File: src/rtl/regwrite_arbiter_pkg.sv
// Shared register-file writeback types and widths.
package regfile_pkg;

  localparam int ADDR_W = 4;
  localparam int DATA_W = 8;
  localparam int CNT_W  = 8;

  // Writeback request as produced by the execute and load stages.
  typedef struct packed {
    logic              valid;
    logic [ADDR_W-1:0] addr;
    logic [DATA_W-1:0] data;
  } wb_req_t;

  // Identity of the requester that most recently won the write port.
  typedef enum logic {
    GNT_REQ0 = 1'b0,
    GNT_REQ1 = 1'b1
  } grant_t;

endpackage

File: src/rtl/regwrite_arbiter_if.sv
// Writeback request, register-file write and forwarding signals.
interface regwrite_arbiter_if
  import regfile_pkg::*;
#(
  parameter int ADDR_W = regfile_pkg::ADDR_W,
  parameter int DATA_W = regfile_pkg::DATA_W,
  parameter int CNT_W  = regfile_pkg::CNT_W
);

  logic              freeze;
  logic              req0_valid;
  logic [ADDR_W-1:0] req0_addr;
  logic [DATA_W-1:0] req0_data;
  logic              req0_ready;
  logic              req1_valid;
  logic [ADDR_W-1:0] req1_addr;
  logic [DATA_W-1:0] req1_data;
  logic              req1_ready;
  logic              RegWrite;
  logic [ADDR_W-1:0] write_register;
  logic [DATA_W-1:0] data_in;
  logic [ADDR_W-1:0] raddrA;
  logic [ADDR_W-1:0] raddrB;
  logic              fwd_validA;
  logic [DATA_W-1:0] fwd_dataA;
  logic              fwd_validB;
  logic [DATA_W-1:0] fwd_dataB;
  logic [CNT_W-1:0]  grant_cnt0;
  logic [CNT_W-1:0]  grant_cnt1;

  // Pipeline / decoder side: drives requests and read addresses.
  modport master (
    output freeze,
    output req0_valid, req0_addr, req0_data,
    output req1_valid, req1_addr, req1_data,
    output raddrA, raddrB,
    input  req0_ready, req1_ready,
    input  RegWrite, write_register, data_in,
    input  fwd_validA, fwd_dataA, fwd_validB, fwd_dataB,
    input  grant_cnt0, grant_cnt1
  );

  // Arbiter side.
  modport slave (
    input  freeze,
    input  req0_valid, req0_addr, req0_data,
    input  req1_valid, req1_addr, req1_data,
    input  raddrA, raddrB,
    output req0_ready, req1_ready,
    output RegWrite, write_register, data_in,
    output fwd_validA, fwd_dataA, fwd_validB, fwd_dataB,
    output grant_cnt0, grant_cnt1
  );

endinterface

File: src/rtl/regwrite_arbiter_rr.sv
// Two-way round-robin grant with freeze/reset gating.
module rr_arbiter2
  import regfile_pkg::*;
(
  input  logic clk,
  input  logic reset,
  input  logic i_freeze,
  input  logic i_valid0,
  input  logic i_valid1,
  output logic o_grant0,
  output logic o_grant1
);

  grant_t r_last_grant;
  logic   w_block;

  // Remember the most recent winner; a grant always completes a handshake.
  always_ff @(posedge clk) begin
    if (reset) begin
      r_last_grant <= GNT_REQ1;
    end else if (o_grant0) begin
      r_last_grant <= GNT_REQ0;
    end else if (o_grant1) begin
      r_last_grant <= GNT_REQ1;
    end
  end

  // Lone requester wins; on contention the one that did not win last time.
  always_comb begin
    o_grant0 = 1'b0;
    o_grant1 = 1'b0;
    w_block  = reset || i_freeze;
    if (!w_block) begin
      o_grant0 = i_valid0 && (!i_valid1 || (r_last_grant == GNT_REQ1));
      o_grant1 = i_valid1 && (!i_valid0 || (r_last_grant == GNT_REQ0));
    end
  end

endmodule

File: src/rtl/regwrite_arbiter.sv
// Register-file write-port arbiter: ALU (req0) vs load (req1) writeback,
// registered write stage, read-after-write forwarding, grant counters.
module regwrite_arbiter
  import regfile_pkg::*;
#(
  parameter int ADDR_W = regfile_pkg::ADDR_W,
  parameter int DATA_W = regfile_pkg::DATA_W,
  parameter int CNT_W  = regfile_pkg::CNT_W
)(
  input  logic              clk,
  input  logic              reset,
  regwrite_arbiter_if.slave bus
);

  logic              w_grant0;
  logic              w_grant1;
  logic              w_regwrite;
  logic              w_fwd_validA;
  logic              w_fwd_validB;
  logic              r_regwrite;
  logic [ADDR_W-1:0] r_wr_addr;
  logic [DATA_W-1:0] r_wr_data;
  logic [CNT_W-1:0]  r_cnt0;
  logic [CNT_W-1:0]  r_cnt1;

  rr_arbiter2 u_arb (
    .clk      (clk),
    .reset    (reset),
    .i_freeze (bus.freeze),
    .i_valid0 (bus.req0_valid),
    .i_valid1 (bus.req1_valid),
    .o_grant0 (w_grant0),
    .o_grant1 (w_grant1)
  );

  // Output stage: capture the winner; address/data hold when idle.
  always_ff @(posedge clk) begin
    if (reset) begin
      r_regwrite <= 1'b0;
      r_wr_addr  <= '0;
      r_wr_data  <= '0;
    end else begin
      r_regwrite <= w_grant0 || w_grant1;
      if (w_grant0) begin
        r_wr_addr <= bus.req0_addr;
        r_wr_data <= bus.req0_data;
      end else if (w_grant1) begin
        r_wr_addr <= bus.req1_addr;
        r_wr_data <= bus.req1_data;
      end
    end
  end

  // Saturating grant counters, cleared only by reset.
  always_ff @(posedge clk) begin
    if (reset) begin
      r_cnt0 <= '0;
      r_cnt1 <= '0;
    end else begin
      if (w_grant0 && (r_cnt0 != '1)) r_cnt0 <= r_cnt0 + CNT_W'(1);
      if (w_grant1 && (r_cnt1 != '1)) r_cnt1 <= r_cnt1 + CNT_W'(1);
    end
  end

  // Write enable is masked by reset so an entry held in the stage when
  // reset arrives never reaches reg_file; forwarding follows the masked enable.
  always_comb begin
    w_regwrite   = r_regwrite && !reset;
    w_fwd_validA = w_regwrite && (r_wr_addr == bus.raddrA);
    w_fwd_validB = w_regwrite && (r_wr_addr == bus.raddrB);
  end

  assign bus.req0_ready     = w_grant0;
  assign bus.req1_ready     = w_grant1;
  assign bus.RegWrite       = w_regwrite;
  assign bus.write_register = r_wr_addr;
  assign bus.data_in        = r_wr_data;
  assign bus.fwd_validA     = w_fwd_validA;
  assign bus.fwd_dataA      = w_fwd_validA ? r_wr_data : '0;
  assign bus.fwd_validB     = w_fwd_validB;
  assign bus.fwd_dataB      = w_fwd_validB ? r_wr_data : '0;
  assign bus.grant_cnt0     = r_cnt0;
  assign bus.grant_cnt1     = r_cnt1;

endmodule
File: src/flat_wrapper.sv
// flat-port wrapper written by rule: the top's interface ports become plain ports
module regwrite_arbiter_flat import regfile_pkg::*;
#(
  parameter int ADDR_W = regfile_pkg::ADDR_W,
  parameter int DATA_W = regfile_pkg::DATA_W,
  parameter int CNT_W  = regfile_pkg::CNT_W
)
  (clk, reset, bus_freeze, bus_req0_valid, bus_req0_addr, bus_req0_data, bus_req1_valid, bus_req1_addr, bus_req1_data, bus_raddrA, bus_raddrB, bus_req0_ready, bus_req1_ready, bus_RegWrite, bus_write_register, bus_data_in, bus_fwd_validA, bus_fwd_dataA, bus_fwd_validB, bus_fwd_dataB, bus_grant_cnt0, bus_grant_cnt1);
  regwrite_arbiter_if #(.ADDR_W(ADDR_W), .DATA_W(DATA_W), .CNT_W(CNT_W)) bus_i ();
  input  logic clk;
  input  logic reset;
  input wire logic [$bits(bus_i.freeze)-1:0] bus_freeze;
  input wire logic [$bits(bus_i.req0_valid)-1:0] bus_req0_valid;
  input wire logic [$bits(bus_i.req0_addr)-1:0] bus_req0_addr;
  input wire logic [$bits(bus_i.req0_data)-1:0] bus_req0_data;
  input wire logic [$bits(bus_i.req1_valid)-1:0] bus_req1_valid;
  input wire logic [$bits(bus_i.req1_addr)-1:0] bus_req1_addr;
  input wire logic [$bits(bus_i.req1_data)-1:0] bus_req1_data;
  input wire logic [$bits(bus_i.raddrA)-1:0] bus_raddrA;
  input wire logic [$bits(bus_i.raddrB)-1:0] bus_raddrB;
  output wire logic [$bits(bus_i.req0_ready)-1:0] bus_req0_ready;
  output wire logic [$bits(bus_i.req1_ready)-1:0] bus_req1_ready;
  output wire logic [$bits(bus_i.RegWrite)-1:0] bus_RegWrite;
  output wire logic [$bits(bus_i.write_register)-1:0] bus_write_register;
  output wire logic [$bits(bus_i.data_in)-1:0] bus_data_in;
  output wire logic [$bits(bus_i.fwd_validA)-1:0] bus_fwd_validA;
  output wire logic [$bits(bus_i.fwd_dataA)-1:0] bus_fwd_dataA;
  output wire logic [$bits(bus_i.fwd_validB)-1:0] bus_fwd_validB;
  output wire logic [$bits(bus_i.fwd_dataB)-1:0] bus_fwd_dataB;
  output wire logic [$bits(bus_i.grant_cnt0)-1:0] bus_grant_cnt0;
  output wire logic [$bits(bus_i.grant_cnt1)-1:0] bus_grant_cnt1;
  assign bus_i.freeze = bus_freeze;
  assign bus_i.req0_valid = bus_req0_valid;
  assign bus_i.req0_addr = bus_req0_addr;
  assign bus_i.req0_data = bus_req0_data;
  assign bus_i.req1_valid = bus_req1_valid;
  assign bus_i.req1_addr = bus_req1_addr;
  assign bus_i.req1_data = bus_req1_data;
  assign bus_i.raddrA = bus_raddrA;
  assign bus_i.raddrB = bus_raddrB;
  assign bus_req0_ready = bus_i.req0_ready;
  assign bus_req1_ready = bus_i.req1_ready;
  assign bus_RegWrite = bus_i.RegWrite;
  assign bus_write_register = bus_i.write_register;
  assign bus_data_in = bus_i.data_in;
  assign bus_fwd_validA = bus_i.fwd_validA;
  assign bus_fwd_dataA = bus_i.fwd_dataA;
  assign bus_fwd_validB = bus_i.fwd_validB;
  assign bus_fwd_dataB = bus_i.fwd_dataB;
  assign bus_grant_cnt0 = bus_i.grant_cnt0;
  assign bus_grant_cnt1 = bus_i.grant_cnt1;
  regwrite_arbiter #(.ADDR_W(ADDR_W), .DATA_W(DATA_W), .CNT_W(CNT_W)) u_core (.clk(clk), .reset(reset), .bus(bus_i));
endmodule
File: config.mk
export PLATFORM = asap7
export DESIGN_NAME = regwrite_arbiter_flat
export DESIGN_NICKNAME = d
export VERILOG_FILES = /design/src/rtl/regwrite_arbiter_pkg.sv /design/src/rtl/regwrite_arbiter_if.sv /design/src/rtl/regwrite_arbiter_rr.sv /design/src/rtl/regwrite_arbiter.sv /design/src/flat_wrapper.sv
export SDC_FILE = /design/constraint.sdc
export NUM_CORES = 1
export LEC_CHECK = 0
export ABC_AREA = 0
export BUFFER_PORTS_ARGS = -buffer_cell BUFx2_ASAP7_75t_R
export CORE_UTILIZATION = 44
export CORNER = TC
export CTS_BUF_LIST = BUFx8_ASAP7_75t_R BUFx16f_ASAP7_75t_R
export CTS_CLUSTER_SIZE = 40
export DETAILED_ROUTE_END_ITERATION = 10
export GPL_TIMING_DRIVEN = 0
export PLACE_DENSITY = 0.77
export SLEW_MARGIN = 5
export SYNTH_ARGS = -nofsm -noshare
export SYNTH_HDL_FRONTEND = slang
export SYNTH_HIERARCHICAL = 1
export SYNTH_MINIMUM_KEEP_SIZE = 0
export SYNTH_SLANG_ARGS = --single-unit
File: constraint.sdc
# times in ps, capacitances in fF
create_clock -name clk -period 230 [get_ports clk]
set_input_delay 23 -clock clk [delete_from_list [all_inputs] [get_ports clk]]
set_output_delay 23 -clock clk [all_outputs]
set_load 1 [all_outputs]
After elaboration in Yosys (flattened, before gate mapping)
Index checks and enable logic that the tools add are counted.
{"block": "op_classes", "bitwise": 1, "muxes": 10, "reduce_logical": 15, "n_addsub": 2, "eq_ne": 4}
{"cell": "$mux 8", "count": 4}
{"cell": "$add 8x1->8 const B", "count": 2}
{"cell": "$ne 8x8->1 const B", "count": 2}
{"cell": "$eq 4x4->1", "count": 2}
{"cell": "$mux 4", "count": 2}
{"cell": "$logic_and 1x1->1", "count": 7}
{"cell": "$logic_or 1x1->1", "count": 4}
{"cell": "$mux 1", "count": 4}
{"cell": "$logic_not 1->1", "count": 3}
{"cell": "$reduce_bool 2->1", "count": 1}
{"cell": "$not 1->1", "count": 1}
{"block": "word_totals", "input_bits": 37, "word_cells": 38, "reg_bits": 30}

Logic depth before layout (Yosys ltp)
Gate-level depths: netlist of the first run.
{"block": "depth", "word_depth": 6, "mapped_depth": 7, "mapped_depth_nobuf": 6}

Modules after synthesis
The synthesis of the first run kept the hierarchy.
{"mod": "regwrite_arbiter", "instances": 1, "area_per_inst_um2": 24.480, "cells_per_inst": 204, "seq_area_each_um2": 8.456}
{"mod": "rr_arbiter2", "instances": 1, "area_per_inst_um2": 1.064, "cells_per_inst": 10, "seq_area_each_um2": 0.292}

Worst setup path before layout of the first run
OpenSTA, ideal clock, no wires.
{"block": "synth_path", "path_kind": "register -> register", "startpoint": "reg u_core.u_arb.r_last_grant", "endpoint": "reg u_core.r_cnt0[6], in the netlist u_core/bus.grant_cnt0[6]", "n_path_buf": 1, "setup_slack_ps": -21.0, "period_less_slack_ps": 251.0, "arrival_ps": 230.0, "required_time_ps": 209.0, "stages_incl_launch_ff": 8, "path_cell_list": "DFFHQNx1 -> INVx1 -> OA211x2 -> BUFx2 -> INVx1 -> OR4x1 -> AO21x1 -> AOI21x1"}
{"block": "synth_between", "elab_chain_len": 4}
{"element": "start, declared", "line": "regwrite_arbiter_rr.sv:14", "rtl": "grant_t r_last_grant;"}
{"element": "start signal, assigned", "line": "regwrite_arbiter_rr.sv:20", "rtl": "r_last_grant <= GNT_REQ1;"}
{"element": "start signal, assigned", "line": "regwrite_arbiter_rr.sv:22", "rtl": "r_last_grant <= GNT_REQ0;"}
{"element": "start signal, assigned", "line": "regwrite_arbiter_rr.sv:24", "rtl": "r_last_grant <= GNT_REQ1;"}
{"element": "$logic_or 1x1->1", "line": "regwrite_arbiter_rr.sv:34", "rtl": "o_grant0 = i_valid0 && (!i_valid1 || (r_last_grant == GNT_REQ1));"}
{"element": "$logic_and 1x1->1", "line": "regwrite_arbiter_rr.sv:34"}
{"element": "$mux 1", "line": "regwrite_arbiter_rr.sv:33", "rtl": "if (!w_block) begin"}
{"element": "net bus_req0_ready", "line": "flat_wrapper.sv:21", "rtl": "output wire logic [$bits(bus_i.req0_ready)-1:0] bus_req0_ready;"}
{"element": "$logic_and 1x1->1", "line": "regwrite_arbiter.sv:60", "rtl": "if (w_grant0 && (r_cnt0 != '1)) r_cnt0 <= r_cnt0 + CNT_W'(1);"}
{"element": "end signal, assigned", "line": "regwrite_arbiter.sv:60"}
{"element": "end, declared", "line": "regwrite_arbiter.sv:23", "rtl": "logic [CNT_W-1:0] r_cnt0;"}
The timed path passes the listed nets, and every way through them passes these cells.
A chain may end at the register's enable or synchronous reset.

Worst setup path after layout of the first run
{"block": "layout_path", "startpoint": "reg u_core.r_wr_addr[2], in the netlist u_core/bus.write_register[2]", "endpoint": "out bus_fwd_dataA[1]"}
{"block": "layout_between", "elab_chain_len": 3}
{"element": "start, declared", "line": "regwrite_arbiter.sv:21", "rtl": "logic [ADDR_W-1:0] r_wr_addr;"}
{"element": "start signal, assigned", "line": "regwrite_arbiter.sv:45", "rtl": "r_wr_addr <= bus.req0_addr;"}
{"element": "start signal, assigned", "line": "regwrite_arbiter.sv:48", "rtl": "r_wr_addr <= bus.req1_addr;"}
{"element": "$eq 4x4->1", "line": "regwrite_arbiter.sv:69", "rtl": "w_fwd_validA = w_regwrite && (r_wr_addr == bus.raddrA);"}
{"element": "$logic_and 1x1->1", "line": "regwrite_arbiter.sv:69"}
{"element": "$mux 8", "line": "regwrite_arbiter.sv:79", "rtl": "assign bus.fwd_dataA = w_fwd_validA ? r_wr_data : '0;"}
{"element": "end, declared", "line": "flat_wrapper.sv:27", "rtl": "output wire logic [$bits(bus_i.fwd_dataA)-1:0] bus_fwd_dataA;"}
Every way passes these cells.

==> results of run 1 <==
cell families (layout without fill, tap and decap cells):
group,after synthesis,count (layout),share of synthesized area [%]
flip-flops,30,30,34.2
AND/OR/NAND/NOR,86,86,32.2
AO/OA/AOI/OAI,42,42,18.7
XOR/XNOR,6,6,3.82
buffers and inverters,50,165,11.1
worst min path at each step:
stage	to	slack (ps)	cells after the start
after floorplan	u_core/u_arb/r_last_grant	31	1
after global placement	u_core/bus.data_in[5]	59	2
after detailed placement	u_core/bus.data_in[1]	59	2
after CTS	u_core/bus.data_in[2]	9	2
after global routing	u_core/bus.data_in[1]	8	2
final	u_core/bus.data_in[2]	9	2
Yosys cell counts:
cell      number  area share [%]
OAI22x1        1            0.57
NOR2x1        23             7.9
AOI21x1        2            0.91
BUFx3          4             1.4
BUFx4f         1            0.46
BUFx6f         2             1.1
OR4x1          8             3.2
INVx1         35             6.0
OR4x2          1            0.46
BUFx2          5             1.4
OR5x1          2            0.91
OA21x2         8             3.2
DFFHQNx1      30              34
NOR2x2         8             4.6
AO21x2         1            0.40
INVx2          3            0.68
OR3x1         18             6.2
NAND2x1        5             1.7
OA211x2       18             8.2
AND3x1         4             1.4
AO21x1         2            0.68
AND2x2        12             4.1
AO221x1        1            0.57
XNOR2x2        5             3.1
XNOR2x1        1            0.68
OR2x2          3             1.0
AND3x2         2            0.80
OAI21x1        9             4.1
sequential cells by signal, summed over array words and instances, names as in the netlist:
signal	count
u_core/bus.data_in	8
u_core/bus.grant_cnt0	8
u_core/bus.grant_cnt1	8
u_core/bus.write_register	4
u_core/r_regwrite	1
u_core/u_arb/r_last_grant	1
area by class of cell:
class,count,area [µm²]
clock inverters,2,0.0875
multi-input cells,134,14.1
plain buffers,12,1.57
fillers,309,17.6
inverters,38,1.81
clock buffers,5,0.875
well taps,54,1.57
repair buffers,108,8.75
flip-flops and latches,30,8.75
layer usage:
layer  wire length (µm)  track usage [%]  vias up  share of wire (%)
M6                    0                0        0                  0
M4                   74             4.06       44                 13
M2                  225             17.1     1136                 38
M1                    -                -      929                  -
M3                  246             13.5      142                 42
M5                   40             3.38        0                6.8
M7                    0                0        -                  0
per-stage QoR:
stage | TNS (ps) | worst slack [ps] | hold slack (ps) | std cells
after floorplan | -1.10 | -0.180 | 30.9 | 214
after global placement | -461 | -24.4 | 58.5 | 353
after detailed placement | -477 | -24.2 | 58.6 | 353
after CTS | -1076 | -61.9 | 8.63 | 365
after global routing | -1238 | -67.8 | 7.87 | 383
final | -1065 | -60.3 | 8.76 | 383
repair_timing:
item | CTS | global route
gates resized for setup | 22 | 14
setup buffers | 4 | 17
gates cloned | 1 | 1
endpoints found under the setup margin | 36 | 35
pin swaps | 3 | 9
power by group through the flow:
stage               Combinational, mW  Clock [mW]  Sequential (mW)
global route                   0.0671       0.134            0.171
detailed placement             0.0551           0            0.176
finish                         0.0641       0.128            0.171
global placement               0.0547           0            0.176
CTS                            0.0580       0.129            0.172
floorplan                      0.0347           0            0.175
worst register-to-register path, stage delays in order, from the launching register on:
cell and delay [ps]:
DFFHQNx1 57, OA211x2 40, BUFx6f 24, BUFx6f 24, AND2x2 19, OR3x1 27
OA211x2 35
==> results.tsv, run 1 <==
metric	value	unit
setup.worst_path.class	flop to output port	
cts_tree	built	
synth_nets	251	
vias	2251	
timing.final.ws_setup	-60.3	ps
crit_path_max_fanout	9	
diodes	0	
critPathMostFrequentCell	BUFx3	
setup_viol	23	
fp-row-count	27	
cp_top_family	buffers and inverters	
design_area	37.5	µm²
pwr-share-comb	17.7	%
p_int	278	µW
report.final.slew_viol_count	0	
cp_num_cells	6	
layout-drive-gt1-share	57.1	%
cp-endpoint	bus_fwd_dataA[1]	
switching_share	23.3	%
worstPathArrival	267	ps
root_buffer	BUFx8	
grtUsageTotal	7.71	%
area_growth	46.8	%
io_pins	86	
placedInstanceArea	33.7	µm²
syn-instance-count	214	
synth.distinct_cells	28	
critPathCaptureType	output port	
vdd_drop_max	2980	µV
numPortBuffers	85	
grt_pass1_vias	2093	
layout_commonest_cell	BUFx2	
worstPathCellList	BUFx3 > XNOR2x2 > OR5x1 > BUFx6f > NOR2x1 > BUFx3	
min_period_over_period	126	%
rsz0062_at_grt	yes	
timing.max_cap.violations	0	
die_height	9.62	µm
ctsHoldBuffers	0	
finalClockSkew	1.55	ps
leakage	42.1	nW
seq_area_frac_synth	34.2	%
min_from	bus_req0_data[2]	
cp-start-kind	flop	
fmax	3440	MHz
fin_nets	366	
r2r-end	u_core/bus.data_in[0]	
grt_overflow	0	
grt_max_degree	11	
coreArea	55.1	µm²
clkTransAtPathRegs	13	ps
reg2reg_slack	-1	ps
status	complete, but fails checks	
r2r-start	u_core/u_arb/r_last_grant	
syn_area	25.5	µm²
finish.utilization	68.0	%
hold_viol	0	
avgViaCountPerCell	5.88	
hpwl	444	µm
clockPowerShare	35.2	%
drc	0	
power_density	9670	nW/µm²
routed_wirelength	586	µm
start_util	46.3	%
slew_headroom	81.3	%
worstMarginPinSlew	59.7	ps
syn_area_per_cell	0.119	µm²
report.power.total	363	µW
cp-startpoint	u_core/bus.write_register[2]	
insertion_delay	46	ps
drt_pass1_iterations	4	
worstPathRequired	207	ps
p_seq_share	47.2	%
place.gp.congestion	0.523	
worst-path-buf-inv	3	
grt_pass1_wl	899	µm
cp_slowest_cell	DFFHQNx1	
htree_levels	2	
synth-seq-cells	30	
hold_path.class	primary input to flop	
ant_nets	0	
slowest_delay	60	ps
routedWlPerCell	1.53	µm
cts_made_buffers	5	
period_minus_slack	290	ps
first_iter_violations	25	
die_w	9.62	µm
ctsLongestPathBuffers	2	
dieArea	92.5	µm²
p_sw	84.6	µW
rr_worst_depth	6	
yosys_warnings	34	
final_cell_mix	70 x BUFx2, 37 x BUFx3, 35 x INVx1, 30 x DFFHQNx1, 23 x NOR2x1	
violations	setup timing	
numClockSinks	30	
Note: power is estimated with default switching activity, not from simulation.
==> run 2: changes to the inputs <==
Settings changed: RECOVER_POWER set to 50.
==> run 2 against run 1 <==
Global-route usage unchanged. The flow still finishes with violations (setup timing). Clock-buffer cell count unchanged. Register-to-register slack hardly changed. Sequential cell count stayed put. Clock skew about the same. Highest routed layer unchanged.
==> results.tsv, run 2 (synthesized netlist as in run 1, its figures left out) <==
metric	value	unit	change
finalClockSkew	1.54	ps	was 1.55 ps
placed_cells	353		unchanged
worstPathRequired	207	ps	about the same
io_pins	86		unchanged
grt_pass1_vias	2093		unchanged
report.power.total	363	µW	about the same
leakage	41.9	nW	was 42.1 nW
cp-start-kind	flop		unchanged
place.gp.congestion	0.523		unchanged
fp-row-count	27		unchanged
ctsLongestPathBuffers	2		unchanged
timing.max_cap.violations	0		unchanged
layout_commonest_cell	BUFx2		unchanged
first_iter_violations	25		unchanged
report.final.slew_viol_count	0		unchanged
vdd_drop_max	2970	µV	was 2980 µV
worstMarginPinSlew	59.7	ps	about the same
crit_path_max_fanout	9		unchanged
die_height	9.62	µm	unchanged
numClockSinks	30		unchanged
avgViaCountPerCell	5.88		unchanged
hpwl	444	µm	unchanged
insertion_delay	46	ps	about the same
setup.worst_path.class	flop to output port		unchanged
cts_made_buffers	5		unchanged
slew_headroom	81.3	%	about the same
worstPathArrival	267	ps	about the same
area_growth	46.6	%	was 46.8%
timing.final.ws_setup	-60.3	ps	about the same
cts_tree	built		unchanged
routed_wirelength	586	µm	unchanged
numPortBuffers	85		unchanged
ant_nets	0		unchanged
routedWlPerCell	1.53	µm	unchanged
hold_path.class	primary input to flop		unchanged
coreArea	55.1	µm²	unchanged
root_buffer	BUFx8		unchanged
grt_max_degree	11		unchanged
die_w	9.62	µm	unchanged
htree_levels	2		unchanged
fillers	307		was 309
grtUsageTotal	7.71	%	unchanged
min_period_over_period	126	%	about the same
drt_pass1_iterations	4		unchanged
final_cell_mix	73 x BUFx2, 35 x INVx1, 34 x BUFx3, 30 x DFFHQNx1, 23 x NOR2x1		was 70 x BUFx2, 37 x BUFx3, 35 x INVx1, 30 x DFFHQNx1, 23 x NOR2x1
reg2reg_slack	-0.6	ps	was -1 ps
diodes	0		unchanged
start_util	46.3	%	unchanged
power_density	9680	nW/µm²	was 9670 nW/µm²
final_cells	383		unchanged
setup_viol	22		was 23
regArea	8.75	µm²	unchanged
violations	setup timing		unchanged
vias	2251		unchanged
hold_viol	0		unchanged
fin_nets	366		unchanged
layout-drive-gt1-share	57.1	%	unchanged
critPathCaptureType	output port		unchanged
grt_pass1_wl	899	µm	unchanged
drc	0		unchanged
grt_overflow	0		unchanged
multi_input_comb_area	14.1	µm²	unchanged
period_minus_slack	290	ps	about the same
fmax	3440	MHz	about the same
clkTransAtPathRegs	13	ps	about the same
status	complete, but fails checks		unchanged
dieArea	92.5	µm²	unchanged
rsz0062_at_grt	yes		unchanged
## run 2: power breakdown
part           switching, mW  internal [mW]  total (mW)
clock network         0.0522         0.0753       0.128
logic                 0.0241         0.0399      0.0640
registers            0.00822          0.163       0.171
total                 0.0845          0.278       0.363
## run 2: worst max-delay path: stages, from the launching register on
cell	delay (ps)
DFFHQNx1	60
BUFx3	25
XNOR2x2	34
OR5x1	44
BUFx6f	25
NOR2x1	11
BUFx3	19
## run 2: per-layer routing
layer | wire, µm | global-route usage (%) | share of wire (%)
M2 | 225 | 17.1 | 38
M3 | 246 | 13.5 | 42
M4 | 74 | 4.06 | 13
M5 | 40 | 3.38 | 6.8
M6 | 0 | 0 | 0
M7 | 0 | 0 | 0
## run 2: stage by stage
stage / worst slack (ps) / setup TNS [ps] / hold WS (ps) / util [%] / cell area [µm²]
floorplan: -0.180 / -1.10 / 30.9 / - / 25.9
global placement: -24.4 / -461 / 58.5 / 61.1 / 33.7
detailed placement: -24.2 / -477 / 58.6 / 61.1 / 33.7
CTS: -61.9 / -1076 / 8.63 / 64.3 / 35.4
global route: -67.8 / -1229 / 7.87 / 68.0 / 37.5
finish: -60.3 / -1061 / 8.76 / 68.0 / 37.5
## run 2: final timing paths
check,from,endpoint,cells past startpoint
worst min-delay path,bus_req0_data[2],u_core/bus.data_in[2],2
worst max register to register,u_core/u_arb/r_last_grant,u_core/bus.data_in[0],6
worst min register to register,u_core/bus.grant_cnt1[7],u_core/bus.grant_cnt1[6],1
worst max-delay path,u_core/bus.write_register[2],bus_fwd_dataA[1],6
## run 2: cell type report
type / count / area share (%)
clock buffer: 5 / 2.34
inverter: 38 / 4.83
sequential: 30 / 23.4
multi-input combinational: 134 / 37.6
clock inverter: 2 / 0.234
timing repair buffer: 108 / 23.3
buffer: 12 / 4.13
tap: 54 / 4.20
## run 2: what timing repair did
action                                  in CTS  in global routing
pin swaps                                    3                  9
setup buffers                                4                 17
gates cloned                                 1                  1
hold buffers                                 0                  0
resized for setup                           22                 14
endpoints found under the setup margin      36                 35
==> run 3: changes to the inputs <==
Settings changed: GPL_TIMING_DRIVEN 0 to 1.
==> run 3 against run 2 <==
The flow still finishes with violations (setup timing). Maximum frequency up 0.58%. Largest cell class unchanged. Global-route usage up 0.20 points. Routed wire length up 1.7%. Critical endpoint is now bus_fwd_dataB[2]. Clock skew up 0.39 ps. Largest power group unchanged. Final cell count up 0.52%.
==> results.tsv, run 3 (synthesized netlist as in run 1, its figures left out) <==
metric	value	unit	change
status	complete, but fails checks		unchanged
violations	setup timing		unchanged
drt_pass1_iterations	4		unchanged
period_minus_slack	289	ps	was 290 ps
critPathCaptureType	output port		unchanged
setup.worst_path.class	flop to output port		unchanged
worstPathRequired	207	ps	about the same
ctsLongestPathBuffers	2		unchanged
layout-drive-gt1-share	57.7	%	was 57.1%
area_growth	45.3	%	was 46.6%
p_int	291	µW	was 278 µW
cp-start-kind	flop		unchanged
worstPathArrival	266	ps	was 267 ps
clockPowerShare	38.6	%	was 35.2%
cp_slowest_cell	DFFHQNx1		unchanged
htree_levels	2		unchanged
grt_overflow	0		unchanged
tns	-1022	ps	was -1061 ps
slew_headroom	77.6	%	was 81.3%
min_from	bus_req0_data[2]		unchanged
r2r-start	u_core/u_arb/r_last_grant		unchanged
cp_top_family	flip-flops		was buffers and inverters
grt_pass1_wl	921	µm	was 899 µm
vdd_drop_max	2870	µV	was 2970 µV
hold_path.class	primary input to flop		unchanged
grt_pass1_vias	2185		was 2093
coreArea	55.1	µm²	unchanged
numPortBuffers	85		unchanged
io_pins	86		unchanged
worstMarginPinSlew	71.8	ps	was 59.7 ps
detailedPlace.worstSlack	-11.4	ps	was -24.2 ps
report.power.total	378	µW	was 363 µW
dieArea	92.5	µm²	unchanged
slowest_delay	58	ps	was 60 ps
hpwl	474	µm	was 444 µm
finalClockSkew	1.93	ps	was 1.54 ps
route.m3.wl	262	µm	was 246 µm
place.gp.congestion	0.548		was 0.523
setup_viol	18		was 22
root_buffer	BUFx8		unchanged
leakage	40.4	nW	was 41.9 nW
p_seq_share	45.0	%	was 47.2%
placedInstanceArea	35.1	µm²	was 33.7 µm²
die_w	9.62	µm	unchanged
grtUsageTotal	7.91	%	was 7.71%
timing.final.ws_setup	-58.6	ps	was -60.3 ps
rsz0062_at_grt	yes		unchanged
fmax	3460	MHz	was 3440 MHz
ant_nets	0		unchanged
fp-row-count	27		unchanged
hold_viol	0		unchanged
wl_m4	71	µm	was 74 µm
pwr-share-comb	16.4	%	was 17.6%
start_util	46.3	%	unchanged
routedWlPerCell	1.55	µm	was 1.53 µm
design_area	37.1	µm²	was 37.5 µm²
wl_m2	226	µm	was 225 µm
avgViaCountPerCell	5.90		was 5.88
worst-path-buf-inv	2		was 3
ctsHoldBuffers	0		unchanged
fin_nets	367		was 366
timing.max_cap.violations	0		unchanged
p_sw	87.6	µW	was 84.5 µW
finish.utilization	67.4	%	was 68.0%
cts_made_buffers	5		unchanged
placed_cells	372		was 353
vias	2270		was 2251
top_layer	M5		unchanged
layout_commonest_cell	BUFx2		unchanged
worstPathCellList	XNOR2x1 > AO221x1 > OR4x1 > BUFx6f > NOR2x2 > BUFx3		was BUFx3 > XNOR2x2 > OR5x1 > BUFx6f > NOR2x1 > BUFx3
numClockSinks	30		unchanged
switching_share	23.2	%	was 23.3%
report.final.slew_viol_count	0		unchanged
power_density	10200	nW/µm²	was 9680 nW/µm²
cts_tree	built		unchanged
fillers	324		was 307
final_cell_mix	78 x BUFx2, 36 x BUFx3, 34 x INVx1, 30 x DFFHQNx1, 23 x NOR2x1		was 73 x BUFx2, 35 x INVx1, 34 x BUFx3, 30 x DFFHQNx1, 23 x NOR2x1
grt_max_degree	22		was 11
drc	0		unchanged
routed_wirelength	596	µm	was 586 µm
insertion_delay	46	ps	about the same
fin_hold_ws	8.55	ps	was 8.76 ps
diodes	0		unchanged
crit_path_max_fanout	9		unchanged
first_iter_violations	33		was 25
die_height	9.62	µm	unchanged
clkTransAtPathRegs	14	ps	was 13 ps
cp-startpoint	u_core/bus.write_register[2]		unchanged
final_cells	385		was 383
min_period_over_period	125	%	was 126%
run 3: power by group through the flow:
stage | clock network, mW | registers (mW) | logic, mW
2_1_floorplan | 0 | 0.175 | 0.0347
3_3_place_gp | 0 | 0.175 | 0.0585
3_5_place_dp | 0 | 0.175 | 0.0589
4_1_cts | 0.147 | 0.170 | 0.0619
5_1_grt | 0.152 | 0.171 | 0.0649
6_report | 0.146 | 0.170 | 0.0620
run 3: cell type report:
class	count	area, µm²	share of cell area (%)
repair buffers	121	9.94	26.8
well taps	54	1.57	4.24
multi-input cells	134	14.0	37.6
clock inverters	2	0.102	0.275
inverters	38	1.74	4.67
clock buffers	6	1.05	2.83
flip-flops and latches	30	8.75	23.6
run 3: worst reg2reg max path, stage by stage, from the launching register on:
cell and delay [ps]:
DFFHQNx1 58, OA211x2 46, BUFx4f 36, NOR2x1 15, OR3x1 31, OA211x2 35
run 3: worst paths after layout:
path,to,slack [ps],cells past startpoint
max,bus_fwd_dataB[2],-59,6
min,u_core/bus.data_in[2],9,2
max reg2reg,u_core/bus.data_in[6],5,5
min reg2reg,u_core/bus.grant_cnt0[6],70,2
run 3: per-layer routing:
| layer | up-vias | track usage, % |
|---|---|---|
| M7 | - | 0 |
| M6 | 0 | 0 |
| M5 | 0 | 3.53 |
| M4 | 41 | 4.24 |
| M3 | 127 | 14.5 |
| M2 | 1169 | 16.7 |
| M1 | 933 | - |
run 3: what timing repair did:
item,in CTS,in global routing
endpoints found under the setup margin,29,21
pin swaps,0,2
gates cloned,0,1
gates resized for setup,20,4
setup buffers,4,0
